--- src/rtl/aes_round_ctrl.sv ---
// Sequencer for the byte-serial AES-128 core: walks the datapath through
// LOAD, 11 AddRoundKey passes and 10 rounds of Sub/Shift/Mix, fetching each round key.
module aes_round_ctrl #(
  parameter int NR       = 10,
  parameter int NB_BYTES = 16
) (
  input  logic       clk,
  input  logic       rst,
  input  logic       start,
  input  logic       key_valid,
  output logic       busy,
  output logic       done,
  output logic       load_state,
  output logic       key_req,
  output logic [3:0] key_round,
  output logic [3:0] round_idx,
  output logic       sbox_en,
  output logic [3:0] byte_idx,
  output logic       shift_en,
  output logic       mix_en,
  output logic       ark_en
);

  localparam logic [3:0] LAST_ROUND = 4'(NR);
  localparam logic [3:0] LAST_BYTE  = 4'(NB_BYTES - 1);

  typedef enum logic [2:0] {
    S_IDLE, S_LOAD, S_KEY_WAIT, S_SUB, S_SHIFT, S_MIX, S_ARK, S_DONE
  } state_t;

  state_t     state, state_nxt;
  logic [3:0] round_q, round_nxt;
  logic [3:0] byte_q, byte_nxt;

  always_ff @(posedge clk) begin
    if (rst) begin
      state   <= S_IDLE;
      round_q <= '0;
      byte_q  <= '0;
    end else begin
      state   <= state_nxt;
      round_q <= round_nxt;
      byte_q  <= byte_nxt;
    end
  end

  always_comb begin
    state_nxt  = state;
    round_nxt  = round_q;
    byte_nxt   = byte_q;
    busy       = 1'b1;
    done       = 1'b0;
    load_state = 1'b0;
    key_req    = 1'b0;
    key_round  = '0;
    sbox_en    = 1'b0;
    shift_en   = 1'b0;
    mix_en     = 1'b0;
    ark_en     = 1'b0;
    case (state)
      S_IDLE: begin
        busy = 1'b0;
        if (start) begin
          state_nxt = S_LOAD;
          round_nxt = '0;
        end
      end
      S_LOAD: begin
        load_state = 1'b1;
        state_nxt  = S_KEY_WAIT;
      end
      S_KEY_WAIT: begin
        key_req   = 1'b1;
        key_round = round_q;
        // round 0 is only the initial key whitening
        if (key_valid) state_nxt = (round_q == '0) ? S_ARK : S_SUB;
      end
      S_SUB: begin
        sbox_en = 1'b1;
        if (byte_q == LAST_BYTE) begin
          byte_nxt  = '0;
          state_nxt = S_SHIFT;
        end else begin
          byte_nxt = byte_q + 4'd1;
        end
      end
      S_SHIFT: begin
        shift_en  = 1'b1;
        state_nxt = (round_q == LAST_ROUND) ? S_ARK : S_MIX;
      end
      S_MIX: begin
        mix_en    = 1'b1;
        state_nxt = S_ARK;
      end
      S_ARK: begin
        ark_en    = 1'b1;
        key_round = round_q;
        if (round_q == LAST_ROUND) begin
          state_nxt = S_DONE;
        end else begin
          round_nxt = round_q + 4'd1;
          state_nxt = S_KEY_WAIT;
        end
      end
      S_DONE: begin
        done      = 1'b1;
        state_nxt = S_IDLE;
      end
      default: state_nxt = S_IDLE;
    endcase
  end

  assign round_idx = round_q;
  assign byte_idx  = byte_q;

endmodule

--- config.mk ---
export PLATFORM = ihp-sg13g2
export DESIGN_NAME = aes_round_ctrl
export DESIGN_NICKNAME = d
export VERILOG_FILES = /design/src/rtl/aes_round_ctrl.sv
export SDC_FILE = /design/constraint.sdc
export NUM_CORES = 1
export LEC_CHECK = 0
export BUFFER_PORTS_ARGS = -buffer_cell sg13g2_buf_2
export CORE_AREA = 22 22 85 88
export CTS_BUF_LIST = sg13g2_buf_16
export CTS_CLUSTER_SIZE = 4
export DETAILED_ROUTE_END_ITERATION = 8
export DIE_AREA = 0 0 107 110
export SLEW_MARGIN = 20
export SYNTH_ARGS = -nofsm -noshare
export SYNTH_HDL_FRONTEND = slang
export SYNTH_SLANG_ARGS = --single-unit
--- constraint.sdc ---
create_clock -name clk -period 2 [get_ports clk]
set_clock_uncertainty 0.05 [all_clocks]
set_input_delay 0.2 -clock clk [delete_from_list [all_inputs] [get_ports clk]]
set_output_delay 0.2 -clock clk [all_outputs]
set_load 0.01 [all_outputs]
==> impl_metrics.py, run 1 <==
metrics = {
    "critical_path": {
        "crit_fanout": 8,
        "worstSetupStartpointType": "flop",
        "crit_path_cell_trace": "buf_1 -> inv_1 -> nor2_1 -> buf_2",
        "cp.arrival_ns": 0.90,
        "critical_path_class": "reg2out",
        "crit_required_ns": 1.75,
        "cpLargestDelayFamily": "buffers and inverters",
        "cp-end-kind": "output pin",
        "max_stage_delay_ns": 0.24,
        "crit_buf_inv": 3,
        "reg2reg_slack_ns": 0.88,
        "slowest_stage": "dfrbpq_1",
    },
    "drt": {
        "drc": 0,
        "drt-total-wl_mm": 2.78,
        "dr_total_vias": 725,
        "drtIter0Drc": 55,
        "via_per_inst": 5.49,
        "antenna_left": 0,
        "wl_per_cell_um": 21.1,
        "drt_first_pass_iters": 4,
    },
    "pwr": {
        "ir_worst_vdd_mv": 3.27,
        "p_leak_nw": 149,
        "p_sw_share_pct": 27.3,
        "comb_power_share_pct": 29.5,
        "p_sw_uw": 251,
        "clockPowerShare_pct": 31.4,
        "p_int_uw": 666,
        "pwr-share-seq_pct": 39.0,
        "finalPower_uw": 917,
        "p_per_area_nw_per_um2": 526,
    },
    "clocking": {
        "cts_resized": 0,
        "clk_pin_slew_ns": 0.02,
        "cts_tree": "done",
        "cts_setup_buffers": 0,
        "clkLatencyLatePin_ns": 0.12,
        "postCtsHoldBufs": 0,
        "root_buffer": "buf_16",
        "clockBufferDepth": 2,
        "cts_buffers": 3,
        "clkSinkCount": 11,
        "h-tree-depth": 1,
    },
    "sta": {
        "max_freq_mhz": 868,
        "slew_violations": 0,
        "slew_headroom_pct": 91.2,
        "layout_min_cycle_time_ns": 1.15,
        "setup-violations-final": 0,
        "rsz0062_at_grt": "false",
        "hold_slack_ns": 0.203,
        "fin_crit_sh_pct": 57.6,
        "drv_fanout": 0,
        "report.final.hold_viol_count": 0,
        "tns_ns": 0,
        "worst_slew_pin_slew_ns": 0.220,
    },
    "floorplanning": {
        "core-area_um2": 4040,
        "tap-cell-count": 0,
        "die_height_um": 110,
        "die_w_um": 107,
        "initial_core_util_pct": 34.2,
        "ioPinCount": 24,
        "rows": 17,
        "dieArea_um2": 11800,
    },
    "synthesis": {
        "synth_area_leader_cell": "dfrbpq_1",
        "synth_commonest_cells": "nor2_1, dfrbpq_1, a21oi_1, and2_1, o21ai_1",
        "synth_warnings": 1,
        "synth.avg_cell_area_um2": 14.7,
        "synth_cells": 94,
        "synth_mux_area_share_pct": 0,
        "synthFlopType": "dfrbpq_1",
        "yosys-top-cells-area": "dfrbpq_1, nor2_1, a21oi_1",
        "synth-xor-area-share_pct": 4.20,
        "synth_compound_area_share_pct": 14.3,
        "ys_ff_latch": 11,
        "synth_comb_area_leader": "simple AND/OR/NAND/NOR gates",
        "yosys.area_share.simple_pct": 32.8,
        "ys_types": 28,
        "synth_top_cell_area_share_pct": 39.0,
        "ys_seq_area_share_pct": 39.0,
        "synth_most_common_cell": "nor2_1",
        "synthesis.area_um2": 1380,
    },
    "min_path": {
        "min_path_type": "in2reg",
    },
    "place": {
        "io_buffers": 23,
        "place_congestion": 0.478,
        "hpwl_mm": 2.27,
    },
    "run_status": {
        "outcome": "complete, no violations",
    },
    "finish": {
        "antenna_cells": 0,
        "drive_above_1_share_pct": 26.5,
        "area_growth_pct": 26.0,
        "final_nets": 137,
    },
    "grt": {
        "grt_usage_pct": 3.50,
        "antenna_found_initial": 0,
        "grt_max_degree": 9,
        "grt_remaining_overflow": 0,
        "grt_pass1_wl_mm": 4.49,
        "first_global_vias": 730,
    },
    "run": {
        "cap_violations": 0,
    },
}
==> cell usage in the layout, fill, tap and decap left out, drive strengths merged, types with 3 or more instances in the layout <==
cell / Yosys / final
nor2: 17 / 17
nand3: 3 / 3
inv: 5 / 6
a21oi: 9 / 9
nor3: 5 / 5
a22oi: 4 / 4
buf: 4 / 31
and2: 8 / 8
xor2: 3 / 3
o21ai: 6 / 6
dfrbpq: 11 / 11
nand2: 6 / 6
tiehi: 1 / 11
==> worst register-to-register path, stage delays in order (launching register included) <==
cell	delay, ns
dfrbpq_1	0.18
buf_1	0.17
nor2b_2	0.20
and2_1	0.13
nand3_1	0.08
a21oi_1	0.09
nor2b_1	0.09
==> power groups by stage <==
stage | sequential (mW) | combinational [mW] | clock (mW)
3_5_place_dp | 0.360 | 0.270 | 0
2_1_floorplan | 0.362 | 0.247 | 0
4_1_cts | 0.358 | 0.273 | 0.294
5_1_grt | 0.361 | 0.305 | 0.303
3_3_place_gp | 0.360 | 0.267 | 0
6_report | 0.358 | 0.271 | 0.288
==> state kept, by name, summed over array words and instances (netlist names) <==
register,cells
byte_idx,4
round_idx,4
state,3
==> layer usage <==
metal	wire length (um)	global-route usage (%)
Metal5	0	0
Metal4	33	0
Metal3	1100	4.81
Metal2	1650	9.76
==> metrics by stage <==
step	std cells	worst slack [ns]	util (%)	cell area (um^2)
2_1_floorplan	104	1.04	-	1460
3_3_place_gp	128	0.886	39.6	1600
3_5_place_dp	128	0.890	39.6	1600
4_1_cts	132	0.846	43.1	1740
5_1_grt	132	0.749	43.1	1740
6_report	132	0.848	43.1	1740
==> path summary, 6_finish.rpt <==
| path | start | endpoint | cells past startpoint |
|---|---|---|---|
| hold reg to reg | round_idx[0] | round_idx[0] | 2 |
| setup / recovery | state[0] | mix_en | 4 |
| hold / removal | rst | state[0] | 2 |
| setup reg to reg | state[1] | round_idx[3] | 6 |
==> logic make-up after synthesis <==
kind of cell    Yosys count
xor+xnor                  4
simple gates             49
flops                    11
buf+inv                   9
other cells               1
compound gates           20
==> layout make-up <==
class | count | area, um^2
flip-flops and latches | 11 | 539
clock inverters | 1 | 5.44
clock buffers | 3 | 136
fillers | 268 | 2300
repair buffers | 28 | 245
tie cells | 11 | 79.8
multi-input cells | 73 | 709
inverters | 5 | 27.2
Power figures use the tool's default switching activity.
==> run 2, diff against run 1 <==
==> constraint.sdc (replaced) <==
create_clock -name clk -period 0.9 [get_ports clk]
set_clock_uncertainty 0.05 [all_clocks]
set_input_delay 0.09 -clock clk [delete_from_list [all_inputs] [get_ports clk]]
set_output_delay 0.09 -clock clk [all_outputs]
set_load 0.01 [all_outputs]
==> run 2 against run 1 <==
Non-clock buffer count increased by 46. The run now ends with negative setup slack unresolved. Final cell count rose by 35%. Sequential power up 140%. Combinational power grew to 4.1 times the previous value. First-iteration DRC count is 7.3% lower. Total power grew to 2.8 times the previous value. Global-route usage is 0.73 points higher. Via count grew 32%. Clock power grew 120%.
==> impl_metrics.py, run 2 (synthesized netlist as in run 1, its figures left out) <==
metrics = {
    "drt": {
        "via_per_inst": 5.38,
        "wl_per_cell_um": 22.8,
        "antenna_left": 0,
        "drt_first_pass_iters": 4,
        "drt-total-wl_mm": 4.06,
        "dr_total_vias": 957,
        "drtIter0Drc": 51,
        "drc": 0,
    },
    "grt": {
        "antenna_found_initial": 0,
        "grt_usage_pct": 4.23,
        "first_global_vias": 873,
        "grt_remaining_overflow": 0,
        "grt_max_degree": 9,
        "grt_pass1_wl_mm": 5.50,
    },
    "sta": {
        "max_freq_mhz": 1020,
        "tns_ns": -0.703,
        "rsz0062_at_grt": "true",
        "drv_fanout": 0,
        "setup-violations-final": 21,
        "setup_slack_ns": -0.0798,
        "report.final.hold_viol_count": 0,
        "slew_headroom_pct": 94.1,
        "slew_violations": 0,
        "layout_min_cycle_time_ns": 0.980,
        "fin_crit_sh_pct": 109,
        "worst_slew_pin_slew_ns": 0.147,
    },
    "finish": {
        "fillers": 224,
        "multiInputGateArea_um2": 780,
        "antenna_cells": 0,
        "final_nets": 183,
        "ff_latch_area_um2": 555,
        "area_growth_pct": 67.8,
        "mostFrequentLayoutCell": "buf_1",
        "layout_common_cells": "buf_1, buf_2, tiehi, nor2_1, dfrbpq_2",
        "finalNonFillerCells": 178,
        "drive_above_1_share_pct": 42.7,
    },
    "run_status": {
        "outcome": "finished, violations left",
        "violations": "negative setup slack",
    },
    "floorplanning": {
        "ioPinCount": 24,
        "rows": 17,
        "core-area_um2": 4040,
        "tap-cell-count": 0,
        "die_height_um": 110,
        "die_w_um": 107,
        "dieArea_um2": 11800,
        "initial_core_util_pct": 34.2,
    },
    "clocking": {
        "h-tree-depth": 1,
        "cts_tree": "done",
        "root_buffer": "buf_16",
        "clkLatencyLatePin_ns": 0.12,
        "clockBufferDepth": 2,
        "cts_buffers": 3,
        "clkSinkCount": 11,
        "clk_pin_slew_ns": 0.02,
    },
    "critical_path": {
        "worstSetupStartpointType": "flop",
        "crit_path_cell_trace": "nor2_2 -> nand3_1 -> buf_2 -> o21ai_1 -> a21oi_2 -> nor3_2",
        "slowest_stage": "dfrbpq_2",
        "critical_path_class": "reg2reg",
        "crit_required_ns": 0.84,
        "cp-end-kind": "flop",
        "max_stage_delay_ns": 0.19,
        "cp.arrival_ns": 0.92,
        "crit_fanout": 3,
    },
    "pwr": {
        "p_leak_nw": 127,
        "p_sw_uw": 774,
        "ir_worst_vdd_mv": 6.03,
        "comb_power_share_pct": 43.0,
        "pwr-share-seq_pct": 32.3,
        "p_sw_share_pct": 29.6,
        "clockPowerShare_pct": 24.6,
        "p_per_area_nw_per_um2": 1130,
        "p_int_mw": 1.84,
    },
    "min_path": {
        "min_path_type": "in2reg",
    },
    "place": {
        "io_buffers": 23,
        "place_congestion": 0.478,
        "dp.cells": 164,
        "hpwl_mm": 2.72,
    },
    "run": {
        "cap_violations": 0,
    },
}
-- run 2: cell types whose count changed in the layout (fill, tap and decap cells not counted), sizes merged --
cell,delta
buf,+46
-- run 2: worst max-delay path, delay by kind of cell, from the launching register on --
family | cells | cell delay (ns)
buf+inv | 1 | 0.12
flops | 1 | 0.19
compound gates | 2 | 0.24
simple gates | 3 | 0.24
-- run 2: area by class of cell --
cell class	instances	area share, %
clock buffer	3	5.86
clock inverter	1	0.235
inverter	5	1.72
multi-input combinational	73	33.6
sequential	11	23.9
tie	11	3.44
timing repair buffer	74	31.2
-- run 2: stage by stage --
step	instance area (um^2)	power, mW	hold WS, ns	worst slack [ns]	utilization, %
after floorplan	1460	1.36	0.154	-0.0118	-
after global placement	1890	1.54	0.225	-0.0536	46.7
after detailed placement	1890	1.56	0.226	-0.0767	46.7
after CTS	2090	2.28	0.0956	-0.0602	51.8
after global routing	2320	2.73	0.120	-0.119	57.4
final	2320	2.61	0.115	-0.0798	57.4
-- run 2: timing repair --
item | 4_1_cts | 5_1_grt
pin swaps | 9 | 31
resized for setup | 11 | 29
cloned | 0 | 0
hold buffers | 0 | 0
endpoints found under the setup margin | 20 | 23
setup buffers | 4 | 9
-- run 2: path summary, 6_finish.rpt --
check | slack, ns | end | depth (start not counted) | start
setup / recovery | -0.08 | state[1] | 6 | round_idx[0]
hold / removal | 0.12 | state[0] | 2 | rst
setup reg to reg | -0.08 | state[1] | 6 | round_idx[0]
hold reg to reg | 0.35 | byte_idx[3] | 3 | byte_idx[3]
-- run 2: metal layers --
layer / vias to the layer above / wire length, um / share of wire [%] / global-route usage [%]
Metal2: 438 / 2500 / 62 / 12.1
Metal4: 0 / 159 / 3.9 / 0
Metal1: 485 / - / - / -
Metal3: 34 / 1400 / 34 / 5.61
Metal5: - / 0 / 0 / 0
-- run 2: power by group through the flow --
stage / clock, mW / combinational (mW) / sequential (mW)
finish: 0.643 / 1.12 / 0.844
global route: 0.673 / 1.20 / 0.851
global placement: 0 / 0.709 / 0.830
floorplan: 0 / 0.548 / 0.812
detailed placement: 0 / 0.726 / 0.833
CTS: 0.652 / 0.799 / 0.830
==> run 3, diff against run 2 <==
--- a/config.mk
+++ b/config.mk
@@ -5,12 +5,17 @@
 export SDC_FILE = /design/constraint.sdc
 export NUM_CORES = 1
 export LEC_CHECK = 0
+export ABC_CLOCK_PERIOD_IN_PS = 900
 export BUFFER_PORTS_ARGS = -buffer_cell sg13g2_buf_2
+export CELL_PAD_IN_SITES_DETAIL_PLACEMENT = 1
+export CELL_PAD_IN_SITES_GLOBAL_PLACEMENT = 1
 export CORE_AREA = 22 22 85 88
 export CTS_BUF_LIST = sg13g2_buf_16
 export CTS_CLUSTER_SIZE = 4
 export DETAILED_ROUTE_END_ITERATION = 8
 export DIE_AREA = 0 0 107 110
+export PLACE_DENSITY_LB_ADDON = 0.1
+export SKIP_LAST_GASP = 1
 export SLEW_MARGIN = 20
 export SYNTH_ARGS = -nofsm -noshare
 export SYNTH_HDL_FRONTEND = slang
==> run 3 against run 2 <==
Utilization is 1.1 points higher. Critical endpoint is now state[0]. Count of clock-buffer cells in the layout stayed put. Non-clock buffer count is 2 higher. The flow still finishes with violations (negative setup slack). Critical path depth stayed put. Largest power group unchanged.
==> impl_metrics.py, run 3 (synthesized netlist as in run 1, its figures left out) <==
metrics = {
    "finish": {
        "area_growth_pct": 71.1,
        "finalNonFillerCells": 180,
        "layout_common_cells": "buf_1, buf_2, tiehi, buf_8, nor2_1",
        "drive_above_1_share_pct": 42.2,
        "fillers": 295,
        "mostFrequentLayoutCell": "buf_1",
        "fin_area_um2": 2370,
        "final_nets": 185,
        "antenna_cells": 0,
    },
    "critical_path": {
        "slowest_stage": "dfrbpq_2",
        "cpLargestDelayFamily": "compound AO/OA/AOI/OAI gates",
        "cp-end-kind": "flop",
        "worst-path-stages": 6,
        "worstReg2RegStart": "state[1]",
        "r2r-end": "state[0]",
        "cp.arrival_ns": 0.95,
        "crit_buf_inv": 2,
        "crit_path_cell_trace": "buf_2 -> buf_1 -> a22oi_1 -> a21oi_2 -> or4_1 -> a21oi_2",
        "crit_fanout": 7,
        "critical_path_class": "reg2reg",
        "crit_required_ns": 0.85,
        "r2r_cells": 6,
        "reg2reg_slack_ns": -0.10,
        "crit_top_cell": "a21oi_2",
        "crit_start": "state[1]",
        "worstSetupStartpointType": "flop",
        "max_stage_delay_ns": 0.22,
        "endpoint": "state[0]",
    },
    "drt": {
        "wl_metal4_um": 85,
        "drt_first_pass_iters": 4,
        "wl_metal3_mm": 1.74,
        "dr_total_vias": 970,
        "drt-total-wl_mm": 4.42,
        "via_per_inst": 5.39,
        "drtIter0Drc": 71,
        "metal2_length_mm": 2.60,
        "drc": 0,
        "antenna_left": 0,
        "wl_per_cell_um": 24.6,
    },
    "place": {
        "dpl_cell_area_um2": 1870,
        "hpwl_mm": 3.06,
        "dp.cells": 163,
        "io_buffers": 23,
        "place_congestion": 0.486,
    },
    "floorplanning": {
        "dieArea_um2": 11800,
        "tap-cell-count": 0,
        "core-area_um2": 4040,
        "initial_core_util_pct": 34.2,
        "rows": 17,
        "ioPinCount": 24,
        "die_height_um": 110,
        "die_w_um": 107,
    },
    "clocking": {
        "clkSinkCount": 11,
        "clkLatencyLatePin_ns": 0.12,
        "root_buffer": "buf_16",
        "cts_tree": "done",
        "h-tree-depth": 1,
        "postCtsHoldBufs": 0,
        "cts_buffers": 3,
        "clockBufferDepth": 2,
        "clk_pin_slew_ns": 0.02,
    },
    "grt": {
        "grt_usage_pct": 5.11,
        "grt_remaining_overflow": 0,
        "grt_max_degree": 8,
        "antenna_found_initial": 0,
        "first_global_vias": 1010,
        "grt_pass1_wl_mm": 6.47,
    },
    "sta": {
        "slew_violations": 0,
        "setup_slack_ns": -0.105,
        "setup-violations-final": 19,
        "drv_fanout": 0,
        "report.final.hold_viol_count": 0,
        "layout_min_cycle_time_ns": 1.00,
        "rsz0062_at_grt": "true",
        "max_freq_mhz": 995,
        "fin_crit_sh_pct": 112,
        "worst_slew_pin_slew_ns": 0.187,
        "slew_headroom_pct": 92.5,
    },
    "pwr": {
        "finalPower_mw": 2.71,
        "p_leak_nw": 103,
        "ir_worst_vdd_mv": 12.2,
        "p_per_area_nw_per_um2": 1140,
    },
    "run_status": {
        "violations": "negative setup slack",
        "outcome": "finished, violations left",
    },
    "min_path": {
        "min_path_type": "in2reg",
    },
    "run": {
        "cap_violations": 0,
    },
}
==> run 3: worst min path at each step <==
| stage | startpoint | endpoint | slack [ns] | cells past startpoint |
|---|---|---|---|---|
| finish | rst | state[0] | 0.11 | 2 |
| global route | rst | state[0] | 0.12 | 2 |
| CTS | rst | state[0] | 0.09 | 2 |
| detailed placement | rst | state[0] | 0.22 | 2 |
| global placement | rst | state[0] | 0.23 | 2 |
| floorplan | rst | round_idx[3] | 0.15 | 2 |
==> run 3: metal layers <==
metal	share of wire [%]	track usage [%]
Metal2	59	14.0
Metal3	39	7.20
Metal4	1.9	0
Metal5	0	0
==> run 3: what timing repair did <==
action                     CTS  global route
gates resized for setup      9            29
setup endpoints to repair   21            22
pin swaps                   10            19
setup buffers                9             4
==> run 3: report_power, final <==
group          switching (mW)  internal (mW)
combinational           0.560          0.658
clock                   0.163          0.488
sequential             0.0697          0.767
==> run 3: worst register-to-register path: stages, from the launching register on <==
cell      delay, ns
dfrbpq_2       0.22
buf_2          0.10
buf_1          0.07
a22oi_1        0.11
a21oi_2        0.09
or4_1          0.18
a21oi_2        0.06
==> run 3: cell type report <==
type                    instances  area (um^2)  area share [%]
inverters                       5         34.5            1.46
multi-input cells              73          764            32.3
clock buffers                   3          136            5.75
repair buffers                 76          793            33.5
clock inverters                 1         5.44           0.230
flip-flops and latches         11          553            23.4
tie cells                      11         79.8            3.37
==> run 3: per-stage QoR <==
step	util [%]	setup WS (ns)	hold WS, ns	setup TNS, ns
final	58.6	-0.105	0.109	-0.833
after CTS	53.2	-0.0597	0.0908	-0.443
after global routing	58.6	-0.183	0.120	-2.09
after floorplan	-	-0.0118	0.154	-0.0233
after detailed placement	46.4	-0.0581	0.222	-0.307
after global placement	46.4	-0.0625	0.225	-0.210
